==> src/rtl/pe_ram_port_arbiter_if.sv <==
// Requester-side bus of the PE scratch RAM arbiter.
// Flat buses: requester i owns bit i of req/req_we/gnt/rvalid and slice i of
// req_addr/req_wdata/rdata.
//   master : requesters (drive req, req_we, req_addr, req_wdata; see gnt, rvalid, rdata)
//   slave  : arbiter    (sees requests; drives gnt, rvalid, rdata)
interface pe_ram_port_arbiter_if #(
    parameter int unsigned NREQ       = 4,
    parameter int unsigned ADDR_WIDTH = 6,
    parameter int unsigned DATA_WIDTH = 8
);
    logic [NREQ-1:0]            req;
    logic [NREQ-1:0]            req_we;
    logic [NREQ*ADDR_WIDTH-1:0] req_addr;
    logic [NREQ*DATA_WIDTH-1:0] req_wdata;
    logic [NREQ-1:0]            gnt;
    logic [NREQ-1:0]            rvalid;
    logic [NREQ*DATA_WIDTH-1:0] rdata;

    modport master (
        output req, req_we, req_addr, req_wdata,
        input  gnt, rvalid, rdata
    );

    modport slave (
        input  req, req_we, req_addr, req_wdata,
        output gnt, rvalid, rdata
    );
endinterface

==> src/rtl/pe_ram_port_arbiter.sv <==
// Round-robin arbiter sharing one true-dual-port PE scratch RAM (1-cycle
// registered read) among NREQ requesters. Up to two grants per cycle: the
// first winner in search order goes to port A, the second to port B. A second
// winner that hits the same address as the first while either of them writes
// is held off to the next cycle. Read data returns one cycle after the grant,
// tagged to the requester that issued the read.
// Ports:
//   clk, rst          clock, synchronous active-high reset
//   bus (slave)       requester bus: req/req_we/req_addr/req_wdata in,
//                     gnt (combinational), rvalid/rdata out
//   wea/addrA/dinA    RAM port A controls, doutA registered read data
//   web/addrB/dinB    RAM port B controls, doutB registered read data
module pe_ram_port_arbiter #(
    parameter int unsigned ADDR_WIDTH = 6,
    parameter int unsigned DATA_WIDTH = 8,
    parameter int unsigned NREQ       = 4,
    parameter int unsigned IDX_W      = 3
) (
    input  logic                  clk,
    input  logic                  rst,
    pe_ram_port_arbiter_if.slave  bus,
    output logic                  wea,
    output logic [ADDR_WIDTH-1:0] addrA,
    output logic [DATA_WIDTH-1:0] dinA,
    input  logic [DATA_WIDTH-1:0] doutA,
    output logic                  web,
    output logic [ADDR_WIDTH-1:0] addrB,
    output logic [DATA_WIDTH-1:0] dinB,
    input  logic [DATA_WIDTH-1:0] doutB
);
    // Request vectors padded to the full index space so any IDX_W-bit index is
    // in range; padding slots never request.
    localparam int unsigned NSLOT = 2 ** IDX_W;

    logic [NSLOT-1:0]      req_ext;
    logic [NSLOT-1:0]      we_ext;
    logic [ADDR_WIDTH-1:0] addr_ext  [NSLOT];
    logic [DATA_WIDTH-1:0] wdata_ext [NSLOT];

    logic [IDX_W-1:0] rr_ptr_q, rr_ptr_d;
    logic             rd_a_vld_q, rd_b_vld_q;
    logic [IDX_W-1:0] rd_a_idx_q, rd_b_idx_q;

    logic             a_hit, b_hit;
    logic [IDX_W-1:0] a_idx, b_idx, scan_idx;
    logic             b_conflict;
    logic             grant_a, grant_b;
    logic [NSLOT-1:0] gnt_ext;

    logic [NREQ-1:0]            rvalid_c;
    logic [NREQ*DATA_WIDTH-1:0] rdata_c;

    // Unpack the flat requester buses.
    always_comb begin
        req_ext = '0;
        we_ext  = '0;
        for (int unsigned i = 0; i < NSLOT; i++) begin
            addr_ext[i]  = '0;
            wdata_ext[i] = '0;
        end
        for (int unsigned i = 0; i < NREQ; i++) begin
            req_ext[i]   = bus.req[i];
            we_ext[i]    = bus.req_we[i];
            addr_ext[i]  = bus.req_addr[i*ADDR_WIDTH +: ADDR_WIDTH];
            wdata_ext[i] = bus.req_wdata[i*DATA_WIDTH +: DATA_WIDTH];
        end
    end

    // Scan rr_ptr, rr_ptr+1, ... mod NREQ; first hit is winner A, second is B.
    always_comb begin
        a_hit    = 1'b0;
        b_hit    = 1'b0;
        a_idx    = '0;
        b_idx    = '0;
        scan_idx = '0;
        for (int unsigned k = 0; k < NREQ; k++) begin
            scan_idx = IDX_W'((32'(rr_ptr_q) + k) % NREQ);
            if (req_ext[scan_idx]) begin
                if (!a_hit) begin
                    a_hit = 1'b1;
                    a_idx = scan_idx;
                end else if (!b_hit) begin
                    b_hit = 1'b1;
                    b_idx = scan_idx;
                end
            end
        end
    end

    // Same address with any write on either side would race inside the RAM;
    // two reads of one address are harmless.
    assign b_conflict = (addr_ext[a_idx] == addr_ext[b_idx]) && (we_ext[a_idx] || we_ext[b_idx]);
    assign grant_a    = a_hit && !rst;
    assign grant_b    = b_hit && !b_conflict && !rst;

    // RAM port drive and grant vector; idle ports are held at zero.
    always_comb begin
        gnt_ext = '0;
        wea     = 1'b0;
        addrA   = '0;
        dinA    = '0;
        web     = 1'b0;
        addrB   = '0;
        dinB    = '0;
        if (grant_a) begin
            gnt_ext[a_idx] = 1'b1;
            wea            = we_ext[a_idx];
            addrA          = addr_ext[a_idx];
            dinA           = wdata_ext[a_idx];
        end
        if (grant_b) begin
            gnt_ext[b_idx] = 1'b1;
            web            = we_ext[b_idx];
            addrB          = addr_ext[b_idx];
            dinB           = wdata_ext[b_idx];
        end
    end

    assign bus.gnt = gnt_ext[NREQ-1:0];

    // Pointer moves just past the last index granted this cycle.
    always_comb begin
        rr_ptr_d = rr_ptr_q;
        if (grant_b) begin
            rr_ptr_d = IDX_W'((32'(b_idx) + 1) % NREQ);
        end else if (grant_a) begin
            rr_ptr_d = IDX_W'((32'(a_idx) + 1) % NREQ);
        end
    end

    always_ff @(posedge clk) begin
        if (rst) begin
            rr_ptr_q   <= '0;
            rd_a_vld_q <= 1'b0;
            rd_a_idx_q <= '0;
            rd_b_vld_q <= 1'b0;
            rd_b_idx_q <= '0;
        end else begin
            rr_ptr_q   <= rr_ptr_d;
            rd_a_vld_q <= grant_a && !we_ext[a_idx];
            rd_a_idx_q <= a_idx;
            rd_b_vld_q <= grant_b && !we_ext[b_idx];
            rd_b_idx_q <= b_idx;
        end
    end

    // Route the RAM's registered read data back to the tagged requester.
    // Gated by rst so a read in flight when reset hits never returns.
    always_comb begin
        rvalid_c = '0;
        rdata_c  = '0;
        for (int unsigned i = 0; i < NREQ; i++) begin
            if (!rst && rd_a_vld_q && (rd_a_idx_q == IDX_W'(i))) begin
                rvalid_c[i]                       = 1'b1;
                rdata_c[i*DATA_WIDTH +: DATA_WIDTH] = doutA;
            end else if (!rst && rd_b_vld_q && (rd_b_idx_q == IDX_W'(i))) begin
                rvalid_c[i]                       = 1'b1;
                rdata_c[i*DATA_WIDTH +: DATA_WIDTH] = doutB;
            end
        end
    end

    assign bus.rvalid = rvalid_c;
    assign bus.rdata  = rdata_c;
endmodule

==> src/flat_wrapper.sv <==
// flat-port wrapper written by rule: the top's interface ports become plain ports
module pe_ram_port_arbiter_flat 
#(
    parameter int unsigned ADDR_WIDTH = 6,
    parameter int unsigned DATA_WIDTH = 8,
    parameter int unsigned NREQ       = 4,
    parameter int unsigned IDX_W      = 3
)
  (clk, rst, wea, addrA, dinA, doutA, web, addrB, dinB, doutB, bus_req, bus_req_we, bus_req_addr, bus_req_wdata, bus_gnt, bus_rvalid, bus_rdata);
  pe_ram_port_arbiter_if #(.NREQ(NREQ), .ADDR_WIDTH(ADDR_WIDTH), .DATA_WIDTH(DATA_WIDTH)) bus_i ();
  input  logic clk;
  input  logic rst;
  output logic wea;
  output logic [ADDR_WIDTH-1:0] addrA;
  output logic [DATA_WIDTH-1:0] dinA;
  input  logic [DATA_WIDTH-1:0] doutA;
  output logic web;
  output logic [ADDR_WIDTH-1:0] addrB;
  output logic [DATA_WIDTH-1:0] dinB;
  input  logic [DATA_WIDTH-1:0] doutB;
  input wire logic [$bits(bus_i.req)-1:0] bus_req;
  input wire logic [$bits(bus_i.req_we)-1:0] bus_req_we;
  input wire logic [$bits(bus_i.req_addr)-1:0] bus_req_addr;
  input wire logic [$bits(bus_i.req_wdata)-1:0] bus_req_wdata;
  output wire logic [$bits(bus_i.gnt)-1:0] bus_gnt;
  output wire logic [$bits(bus_i.rvalid)-1:0] bus_rvalid;
  output wire logic [$bits(bus_i.rdata)-1:0] bus_rdata;
  assign bus_i.req = bus_req;
  assign bus_i.req_we = bus_req_we;
  assign bus_i.req_addr = bus_req_addr;
  assign bus_i.req_wdata = bus_req_wdata;
  assign bus_gnt = bus_i.gnt;
  assign bus_rvalid = bus_i.rvalid;
  assign bus_rdata = bus_i.rdata;
  pe_ram_port_arbiter #(.ADDR_WIDTH(ADDR_WIDTH), .DATA_WIDTH(DATA_WIDTH), .NREQ(NREQ), .IDX_W(IDX_W)) u_core (.clk(clk), .rst(rst), .bus(bus_i), .wea(wea), .addrA(addrA), .dinA(dinA), .doutA(doutA), .web(web), .addrB(addrB), .dinB(dinB), .doutB(doutB));
endmodule
==> config.mk <==
export PLATFORM = asap7
export DESIGN_NAME = pe_ram_port_arbiter_flat
export DESIGN_NICKNAME = d
export VERILOG_FILES = /design/src/rtl/pe_ram_port_arbiter_if.sv /design/src/rtl/pe_ram_port_arbiter.sv /design/src/flat_wrapper.sv
export SDC_FILE = /design/constraint.sdc
export NUM_CORES = 1
export LEC_CHECK = 0
export ABC_CLOCK_PERIOD_IN_PS = 620
export BUFFER_PORTS_ARGS = -buffer_cell BUFx3_ASAP7_75t_R
export CORE_UTILIZATION = 49
export CORNER = BC
export DETAILED_ROUTE_END_ITERATION = 16
export PLACE_DENSITY = 0.85
export SETUP_SLACK_MARGIN = 2.0
export SLEW_MARGIN = 20
export SYNTH_ARGS = -nofsm -noshare
export SYNTH_HDL_FRONTEND = slang
export SYNTH_SLANG_ARGS = --single-unit
==> constraint.sdc <==
# times in ps, capacitances in fF
create_clock -name clk -period 620 [get_ports clk]
set_clock_uncertainty 5 [all_clocks]
set_input_delay 155 -clock clk [delete_from_list [all_inputs] [get_ports clk]]
set_output_delay 155 -clock clk [all_outputs]
set_load 0.5 [all_outputs]
## Yosys cells after proc, flatten, opt, wreduce, memory -nomap -nowiden

Cells that the tools add are included.
W data, S select, Z words.

| cells by class | value |
|---|---|
| add/subtract/negate cells | 5 |
| multiply operators | 0 |
| divide/modulo/power cells | 0 |
| $lt $le $gt $ge | 10 |
| eq/ne operators | 7 |
| shifts and indexed selects | 0 |
| mux-type cells | 79 |
| bitwise logic cells | 3 |
| reduce and logical (&&, ||, !) cells | 26 |

Operators by type and width:

| operator | count |
|---|---|
| $mux W8 | 14 |
| $bmux W8 S3 | 2 |
| $bmux W6 S3 | 2 |
| $mux W3 | 12 |
| $mux W6 | 6 |
| $mux W1 | 28 |
| $logic_and A1 B1 Y1 | 18 |
| $lt A2 B4 Y1 const B | 4 |
| $eq A3 B2 Y1 const B | 4 |
| $mux W2 | 5 |
| $bmux W1 S2 | 4 |
| $ge A4 B4 Y1 const B | 2 |
| $lt A3 B4 Y1 const B | 2 |
| $mux W4 | 2 |
| $not A3 Y4 | 2 |
| $add A2 B1 Y2 const B | 3 |
| $bmux W1 S3 | 2 |
| $demux W1 S3 | 2 |
| $eq A3 B1 Y1 const B | 2 |
| $eq A6 B6 Y1 | 1 |
| $ge A3 B1 Y1 const B | 2 |
| $logic_not A3 Y1 | 2 |
| $add A2 B2 Y2 const B | 2 |
| $logic_not A1 Y1 | 4 |
| other kinds (3) | 3 |

| word-level totals | value |
|---|---|
| register bits | 10 |
| bits in latches | 0 |
| RAM bits | 0 |
| ROM bits | 0 |
| input port bits | 82 |
| word-level logic and storage cells | 135 |
| memories | 0 |

## Longest topological paths before layout

Gate-level depths: netlist of the first run.

| depth | value |
|---|---|
| word-level depth | 21 |
| mapped depth | 13 |
| mapped depth without buffers | 10 |

## Worst setup path before layout of the first run

No wires, ideal clock.

| timing | value |
|---|---|
| path kind | in2out |
| start point | input bus_req[1] |
| end point | output bus_gnt[2] |
| arrival | 410.8 ps |
| required time | 460.0 ps |
| slack | 49.2 ps |
| cell stages on the path | 13 |
| buffers on the path | 3 |
| path through | BUFx6f -> MAJx2 -> OR3x1 -> AO211x2 -> BUFx3 -> AND2x2 -> OR4x1 -> OA21x2 -> XNOR2x2 -> AND3x2 -> AOI21x1 -> BUFx6f -> AO33x2 |

| on the way | value |
|---|---|
| word-level cells in the longest chain between the ends | 21 |
| elaborated cells on any way between the ends | 65 |
| those cells by class | order compare: 4; eq/ne: 1; mux: 49; bitwise: 3; reduce/logical: 8 |

Ends and longest elaborated chain:

| what | line | text |
|---|---|---|
| from (decl) | flat_wrapper.sv:21 | `input wire logic [$bits(bus_i.req)-1:0] bus_req;` |
| $bmux W1 S2 | pe_ram_port_arbiter.sv:78 | `if (req_ext[scan_idx]) begin` |
| $mux W1 (not written as such) | pe_ram_port_arbiter.sv:78 |  |
| $mux W1 | pe_ram_port_arbiter.sv:78 |  |
| $mux W2 / $mux W1 (equally long branches) | pe_ram_port_arbiter.sv:79 | `if (!a_hit) begin` |
| $mux W3 / $mux W1 (equally long branches) | pe_ram_port_arbiter.sv:78 |  |
| $mux W3 | pe_ram_port_arbiter.sv:82 | `end else if (!b_hit) begin` |
| $mux W3 | pe_ram_port_arbiter.sv:79 |  |
| $mux W3 | pe_ram_port_arbiter.sv:78 |  |
| (+3 left out) | - |  |
| $not A3 Y4 (not written as such) | pe_ram_port_arbiter.sv:92 | `assign b_conflict = (addr_ext[a_idx] == addr_ext[b_idx]) && (we_ext[a_idx] \|\| we_ext[b_idx]);` |
| $bmux W6 S3 | pe_ram_port_arbiter.sv:92 |  |
| $mux W6 (not written as such) (2 in series) | pe_ram_port_arbiter.sv:92 |  |
| $eq A6 B6 Y1 | pe_ram_port_arbiter.sv:92 |  |
| $logic_and A1 B1 Y1 | pe_ram_port_arbiter.sv:92 |  |
| $logic_not A1 Y1 | pe_ram_port_arbiter.sv:94 | `assign grant_b = b_hit && !b_conflict && !rst;` |
| $logic_and A1 B1 Y1 (2 in series) | pe_ram_port_arbiter.sv:94 |  |
| $mux W4 (*) | pe_ram_port_arbiter.sv:111 | `if (grant_b) begin` |
| to (decl) | flat_wrapper.sv:25 | `output wire logic [$bits(bus_i.gnt)-1:0] bus_gnt;` |

Mark *: on every way between the ends. The rest lies on a longest branch, timed or not. The select of a mux whose other input is x is not followed.

## Worst setup path in the final report of the first run

| timing | value |
|---|---|
| start point | input bus_req[2] |
| end point | output bus_gnt[0] |

The elaborated chain is that of the path after synthesis.

==> impl_metrics.toml, run 1 <==
[worst_setup_path]
ff2ff_setup_slack_ps = 284
cp-start-kind = "primary input"
end_kind = "output port"
path_common_cell = "BUFx3"
crit_fanout = 16
crit_arrival_ps = 447
crit_family = "compound AO/OA/AOI/OAI gates"
crit_type = "primary input to output port"
cp_data_required_time_ps = 460
crit_buf_inv = 2
cp_cell_sequence = "BUFx3 > NOR2x1 > AO221x1 > AO211x2 > AND2x2 > OR4x1 > OA21x2 > XNOR2x2 > AND3x2 > AOI21x1 > AO33x2 > BUFx3"
cpPeakStageDelay_ps = 43
crit_slowest_cell = "AO33x2"

[yosys]
syn_area_um2 = 39.6
seq_area_frac_synth = 0.0589
syn_avg_cell_area_um2 = 0.103
yosys_warnings = 1
ys_seq_elements = 8
ys_top_cells_by_area = "AND2x2 (25%), AO22x1 (11%), AO21x1 (9.1%)"
ys_types = 37
synth_cells = 386
syn_nets = 468
yosysTopAreaCell = "AND2x2"
synth_top_area_frac = 0.252

[drt]
ant_nets = 0
vias = 4362
drt-initial-drc-count = 112
wirelength_um = 1190
post_drt_via_cell_ratio = 7.46
wl_per_cell_um = 2.03
drcViolationCount = 0
first_pass_iters = 4

[clock_network]
cts_root_buf = "BUFx2"
cts.path.max_buffers = 2
cts_max_level = 1
cts_resized = 0
numClockSinks = 8
clock_latency_ps = 28
postCtsSetupRepairBufs = 0
clk_pin_slew_ps = 11
postCtsHoldBufs = 0
cts_tree = "built"
cts-buffers-inserted = 3

[finish]
final_util = 0.691
nFillCells = 472
layout-drive-gt1-share = 0.647
num-nets-final = 605
diodes = 0
layout_commonest_cell = "BUFx3"
synthToLayoutAreaGrowth_pct = 34.4
layout_common_cells = "BUFx3 (162), AND2x2 (114), AO21x1 (41)"

[timing]
max_freq_ghz = 1.65
period_minus_slack_ps = 607
period_share = 0.979
slew_headroom = 0.690
fin_tns_setup_ps = 0
setup_viol = 0
tightest_slew_ps = 99.1
finalHoldViolCount = 0
drv_slew = 0
rsz0062_at_grt = "no"

[outcome]
outcome = "finished, final reports clean"

[global_routing]
first_global_vias = 4091
grt_start_max_net_pins = 27
track_usage = 0.115
grt.overflow.total = 0
grt_pass1_wl_um = 1880

[die]
boundaryPins = 152
die_w_um = 11.0
die-area_um2 = 121
core_region_area_um2 = 77.0
die_y_um = 11.0
rows = 32
start_util = 0.514

[placed_design]
place_congestion = 0.555
io_buffer_count = 151
hpwl_um = 960

[power_and_ir_drop]
p_leak_nw = 39.5
ir_drop_v = 0.00149
pwr_density_cell_nw_per_um2 = 6430

[worst_hold_path]
min_path_type = "flip-flop to flip-flop"

[job]
max-cap-violations = 0
[stage by stage]
stage / cells / power, mW / worst slack [ps] / hold WS (ps) / area (µm²)
after floorplan: 386 / 0.262 / 49.2 / 70.4 / 39.6
after global placement: 582 / 0.326 / 24.2 / 75.6 / 53.0
after detailed placement: 582 / 0.328 / 19.7 / 76.4 / 53.0
after CTS: 585 / 0.341 / 19.0 / 76.8 / 53.2
after global routing: 585 / 0.354 / 8.14 / 81.8 / 53.2
final: 585 / 0.342 / 13.3 / 76.9 / 53.2
[worst reg2reg max path: stages (launching register included)]
cell	delay [ps]
DFFHQNx1	69
INVx1	30
AO221x1	32
AOI21x1	37
AND2x2	27
OR3x1	13
OA21x2	18
XNOR2x2	25
AND3x2	15
AOI21x1	34
AND2x2	25
[sequential cells by signal, indices dropped and copies added, names as in the netlist]
register           cells
u_core.rr_ptr_q        2
u_core.rd_a_idx_q      2
u_core.rd_b_idx_q      2
u_core.rd_b_vld_q      1
u_core.rd_a_vld_q      1
[metal layers]
| layer | track usage | part of all wire | vias up | routed length (µm) |
|---|---|---|---|---|
| M1 | - | - | 1667 | - |
| M2 | 0.257 | 0.34 | 2206 | 401 |
| M3 | 0.230 | 0.47 | 412 | 559 |
| M4 | 0.0420 | 0.15 | 73 | 174 |
| M5 | 0.0281 | 0.046 | 2 | 55 |
| M6 | 0 | 0 | 2 | 0 |
| M7 | 0 | 0 | - | 0 |
[logic make-up after synthesis]
family | count (synthesis) | share of synthesized area
AND/OR/NAND/NOR | 187 | 0.426
AO/OA/AOI/OAI | 136 | 0.388
buffers and inverters | 46 | 0.0902
XOR/XNOR | 8 | 0.0335
flip-flops | 8 | 0.0589
adder cells (fa/ha/maj) | 1 | 0.00331
[power breakdown]
part	switching [mW]	internal, mW	leakage [nW]
registers	0.00776	0.0257	1.28
clock network	0.00648	0.00648	0.130
logic	0.123	0.173	38.0
[worst paths after layout]
check | cells after the start | from | to
hold reg to reg | 2 | u_core.rr_ptr_q[1] | u_core.rr_ptr_q[1]
setup reg to reg | 10 | u_core.rr_ptr_q[1] | u_core.rd_b_vld_q
setup / recovery | 12 | bus_req[2] | bus_gnt[0]
hold / removal | 2 | u_core.rr_ptr_q[1] | u_core.rr_ptr_q[1]
[area by class of cell]
cell class | count | area, µm² | area share
repair buffers | 164 | 14.5 | 0.272
flip-flops and latches | 8 | 2.33 | 0.0438
inverters | 14 | 0.627 | 0.0118
multi-input cells | 332 | 33.7 | 0.633
well taps | 64 | 1.87 | 0.0351
clock buffers | 3 | 0.219 | 0.00411
[cell usage after synthesis (all sizes together)]
cell type / n
NAND2: 3
AOI21: 5
AO22: 32
AO21: 42
XNOR2: 8
AO33: 3
AND2: 114
INV: 14
AO211: 1
DFFHQN: 8
BUF: 32
NOR2: 12
AND3: 9
AO221: 4
AO32: 2
OA21: 18
AND4: 4
AND5: 1
OA22: 1
OR3: 28
NOR3: 1
OAI21: 6
AOI211: 3
NAND3: 1
OR4: 10
OR5: 1
OR2: 3
OA211: 19
MAJ: 1
Power figures use the tool's default switching activity.
==> inputs of run 2 (changes only) <==
ABC_CLOCK_PERIOD_IN_PS = 760   (was 620)
CORE_ASPECT_RATIO = 1.4   (was unset)
CORE_UTILIZATION = 50   (was 49)
PLACE_DENSITY = 0.86   (was 0.85)
SETUP_SLACK_MARGIN = 20.0   (was 2.0)
clock period = 760 ps   (was 620 ps; I/O delays follow)
==> impl_metrics.toml, run 2 (same netlist as run 1, synthesis figures left out) <==
[drt]
first_pass_iters = 6
drt-initial-drc-count = 68
wl_per_cell_um = 2.01
wirelength_um = 1180
drcViolationCount = 0
vias = 4218
ant_nets = 0
post_drt_via_cell_ratio = 7.19

[placed_design]
hpwl_um = 956
io_buffer_count = 151
placed_cell_area_um2 = 52.3
placedCellCount = 584
place_congestion = 0.570

[worst_setup_path]
cp_data_required_time_ps = 565
crit_type = "primary input to output port"
cp-start-kind = "primary input"
end_kind = "output port"
crit_path_start = "bus_req[1]"
worstRegToRegCells = 10
crit_fanout = 21
timing.rr.start = "u_core.rr_ptr_q[1]"
crit_arrival_ps = 535
reg2reg_to = "u_core.rd_b_vld_q"
ff2ff_setup_slack_ps = 386

[power_and_ir_drop]
internal-power_uw = 161
switchingPower_uw = 110
pwr-share-seq = 0.100
ir_drop_v = 0.00126
power.total_uw = 271
p_leak_nw = 38.6
pwr-share-clk = 0.038
pwr-share-comb = 0.862
switching_share = 0.406
pwr_density_cell_nw_per_um2 = 5160

[global_routing]
grt_start_max_net_pins = 34
grt_pass1_wl_um = 1830
track_usage = 0.117
first_global_vias = 4057
grt.overflow.total = 0

[clock_network]
clk_pin_slew_ps = 11
cts_resized = 0
postCtsSetupRepairBufs = 0
cts-buffers-inserted = 3
clock_latency_ps = 27
numClockSinks = 8
postCtsHoldBufs = 0
cts_max_level = 1
cts.path.max_buffers = 2
cts_root_buf = "BUFx2"
cts_tree = "built"

[timing]
finalHoldViolCount = 0
period_share = 0.961
period_minus_slack_ps = 730
drv_slew = 0
slew_headroom = 0.639
max_freq_ghz = 1.37
setup_viol = 0
rsz0062_at_grt = "no"
tightest_slew_ps = 116
fin_tns_setup_ps = 0

[finish]
layout_common_cells = "BUFx3 (154), AND2x2 (114), AO21x1 (41)"
multi_input_area_um2 = 33.7
register_area_um2 = 2.33
postLayoutCellArea_um2 = 52.6
final_util = 0.687
final_cell_count_no_fill = 587
layout_commonest_cell = "BUFx3"
largestRegisters = "u_core.rd_a_idx_q (2), u_core.rd_b_idx_q (2), u_core.rr_ptr_q (2)"
diodes = 0
num-nets-final = 595
synthToLayoutAreaGrowth_pct = 32.7
nFillCells = 438
layout-drive-gt1-share = 0.640

[outcome]
outcome = "finished, final reports clean"

[die]
core_region_area_um2 = 76.5
die-area_um2 = 119
start_util = 0.518
boundaryPins = 152
die_w_um = 9.52
rows = 38
die_y_um = 12.5

[job]
max-cap-violations = 0

[worst_hold_path]
worst_hold_path.endpoint = "u_core.rr_ptr_q[1]"
min_path_cells = 2
min_from = "u_core.rr_ptr_q[1]"
min_path_type = "flip-flop to flip-flop"
-- run 2: changes by cell type in the layout (fill, tap and decap cells not counted), sizes merged --
cell | previous run | this run
BUF | 167 | 157
-- run 2: metal layers --
layer  up-vias  share of wire  GRT usage  wire (µm)
M1        1646              -          -          -
M2        2155           0.31      0.233        367
M3         347           0.48      0.257        571
M4          70           0.15     0.0405        171
M5           0          0.059     0.0350         69
M6           0              0          0          0
M7           -              0          0          0
-- run 2: area by class of cell --
type	count	share of cell area
clock buffer	3	0.00416
inverter	14	0.0119
multi-input combinational	332	0.641
sequential	8	0.0444
tap	76	0.0422
timing repair buffer	154	0.256
-- run 2: per-stage QoR --
| stage | hold slack, ps | setup WS, ps |
|---|---|---|
| floorplan | 70.4 | 119 |
| CTS | 76.1 | 35.5 |
| global placement | 75.5 | 39.9 |
| detailed placement | 75.1 | 35.8 |
| global route | 80.3 | 20.1 |
| finish | 77.2 | 30.0 |
-- run 2: how the worst max path moves through the flow --
| stage | to | slack, ps | depth (start not counted) |
|---|---|---|---|
| after floorplan | bus_gnt[2] | 119 | 13 |
| after CTS | bus_gnt[2] | 35 | 12 |
| final | bus_gnt[2] | 30 | 12 |
| after global routing | bus_gnt[2] | 20 | 12 |
| after global placement | bus_gnt[2] | 40 | 12 |
| after detailed placement | bus_gnt[2] | 36 | 12 |
-- run 2: critical path, cell delays in order --
cell      delay, ps
BUFx3            23
MAJx2            25
OR3x1            15
AOI211x1         56
AND2x2           33
OR4x1            26
OA21x2           15
XNOR2x2          21
AND3x2           26
AOI21x1          36
AO33x2           49
BUFx3            13
-- run 2: power groups by stage --
stage	clock, mW	combinational [mW]	sequential (mW)
global route	0.0109	0.242	0.0275
global placement	0	0.230	0.0275
CTS	0.0104	0.233	0.0270
detailed placement	0	0.232	0.0274
floorplan	0	0.189	0.0244
finish	0.0104	0.234	0.0272
==> inputs of run 3 (changes only) <==
MAX_ROUTING_LAYER = M5   (was unset)
==> impl_metrics.toml, run 3 (same netlist as run 1, synthesis figures left out) <==
[outcome]
outcome = "finished, final reports clean"

[timing]
drv_slew = 0
period_share = 0.957
max_freq_ghz = 1.38
setup_viol = 0
slew_headroom = 0.690
tightest_slew_ps = 99.1
period_minus_slack_ps = 727
fin_tns_setup_ps = 0
finalHoldViolCount = 0
rsz0062_at_grt = "no"

[worst_setup_path]
crit_path_start = "bus_req[3]"
crit_arrival_ps = 532
crit_fanout = 33
crit_type = "primary input to output port"
path_common_cell = "BUFx3"
ff2ff_setup_slack_ps = 382
cpPeakStageDelay_ps = 50
end_kind = "output port"
cp_data_required_time_ps = 565
cp_cell_sequence = "BUFx3 > INVx1 > AO221x1 > AO21x2 > AND2x2 > OR3x1 > OA21x2 > XNOR2x2 > AND3x2 > AOI21x1 > OA211x2 > BUFx3"
cp-start-kind = "primary input"
timing.rr.start = "u_core.rr_ptr_q[1]"
crit_slowest_cell = "OA211x2"

[clock_network]
cts_resized = 0
cts-buffers-inserted = 3
cts_root_buf = "BUFx2"
clock_latency_ps = 27
clk_pin_slew_ps = 11
numClockSinks = 8
cts.path.max_buffers = 2
cts_tree = "built"
cts_max_level = 1

[die]
die_w_um = 9.52
die-area_um2 = 119
boundaryPins = 152
start_util = 0.518
rows = 38
die_y_um = 12.5
core_region_area_um2 = 76.5

[global_routing]
track_usage = 0.152
grt_start_max_net_pins = 34
grt_pass1_wl_um = 1820
grt.overflow.total = 0
first_global_vias = 3937

[drt]
drt-initial-drc-count = 83
drcViolationCount = 0
ant_nets = 0
wl_per_cell_um = 2.01
vias = 4172
first_pass_iters = 4
post_drt_via_cell_ratio = 7.10
wirelength_um = 1180

[finish]
diodes = 0
layout_common_cells = "BUFx3 (154), AND2x2 (114), AO21x1 (41)"
final_cell_count_no_fill = 588
postLayoutCellArea_um2 = 52.7
synthToLayoutAreaGrowth_pct = 33.1
largestRegisters = "u_core.rd_a_idx_q (2), u_core.rd_b_idx_q (2), u_core.rr_ptr_q (2)"
layout-drive-gt1-share = 0.641
layout_commonest_cell = "BUFx3"
final_util = 0.689
num-nets-final = 596

[placed_design]
placedCellCount = 584
placed_cell_area_um2 = 52.3
place_congestion = 0.595
hpwl_um = 955
io_buffer_count = 151

[power_and_ir_drop]
switchingPower_uw = 110
ir_drop_v = 0.00123
pwr-share-clk = 0.038
p_leak_nw = 38.7
pwr-share-comb = 0.862
internal-power_uw = 162
pwr-share-seq = 0.100
pwr_density_cell_nw_per_um2 = 5160
switching_share = 0.405

[job]
max-cap-violations = 0

[worst_hold_path]
min_path_type = "flip-flop to flip-flop"
min_from = "u_core.rr_ptr_q[1]"
==> run 3: final cells by class <==
class	count	area (µm²)
Multi-Input combinational cell	332	33.7
Fill cell	430	23.8
Timing Repair Buffer	155	13.6
Sequential cell	8	2.33
Tap cell	76	2.22
Inverter	14	0.627
Clock buffer	3	0.219
==> run 3: metrics by stage <==
| step | total power [mW] | hold WS [ps] | setup slack [ps] |
|---|---|---|---|
| 6_report | 0.272 | 77.9 | 32.8 |
| 5_1_grt | 0.281 | 81.8 | 25.2 |
| 4_1_cts | 0.270 | 76.2 | 35.3 |
| 3_5_place_dp | 0.260 | 76.3 | 36.0 |
| 3_3_place_gp | 0.257 | 75.7 | 39.9 |
| 2_1_floorplan | 0.213 | 70.4 | 119 |
==> run 3: what timing repair did <==
item | CTS | global route
hold buffers | 0 | 0
endpoints found under the setup margin | 0 | 6
setup buffers | 0 | 1
==> run 3: worst paths after layout <==
check | to | cells after the start
worst min-delay path | u_core.rr_ptr_q[1] | 2
worst max register to register | u_core.rr_ptr_q[0] | 10
worst max-delay path | dinB[2] | 12
worst min register to register | u_core.rr_ptr_q[1] | 2
==> run 3: critical path: cells and delay by family <==
family / cells / cell delay (ps)
AO/OA/AOI/OAI: 5 / 170
AND/OR/NAND/NOR: 3 / 76
buffers and inverters: 3 / 53
XOR/XNOR: 1 / 21
==> run 3: power groups by stage <==
stage                     combinational [mW]  clock, mW  sequential [mW]
after floorplan                        0.189          0           0.0244
after global placement                 0.230          0           0.0275
after detailed placement               0.232          0           0.0275
after CTS                              0.233     0.0104           0.0271
after global routing                   0.243     0.0107           0.0275
final                                  0.235     0.0103           0.0272
==> run 3: layer usage <==
metal	GRT usage	wire length (µm)	vias up
M1	-	-	1648
M2	0.234	379	2124
M3	0.255	568	340
M4	0.0339	155	60
M5	0.0389	78	0
M6	-	0	0
M7	-	0	-
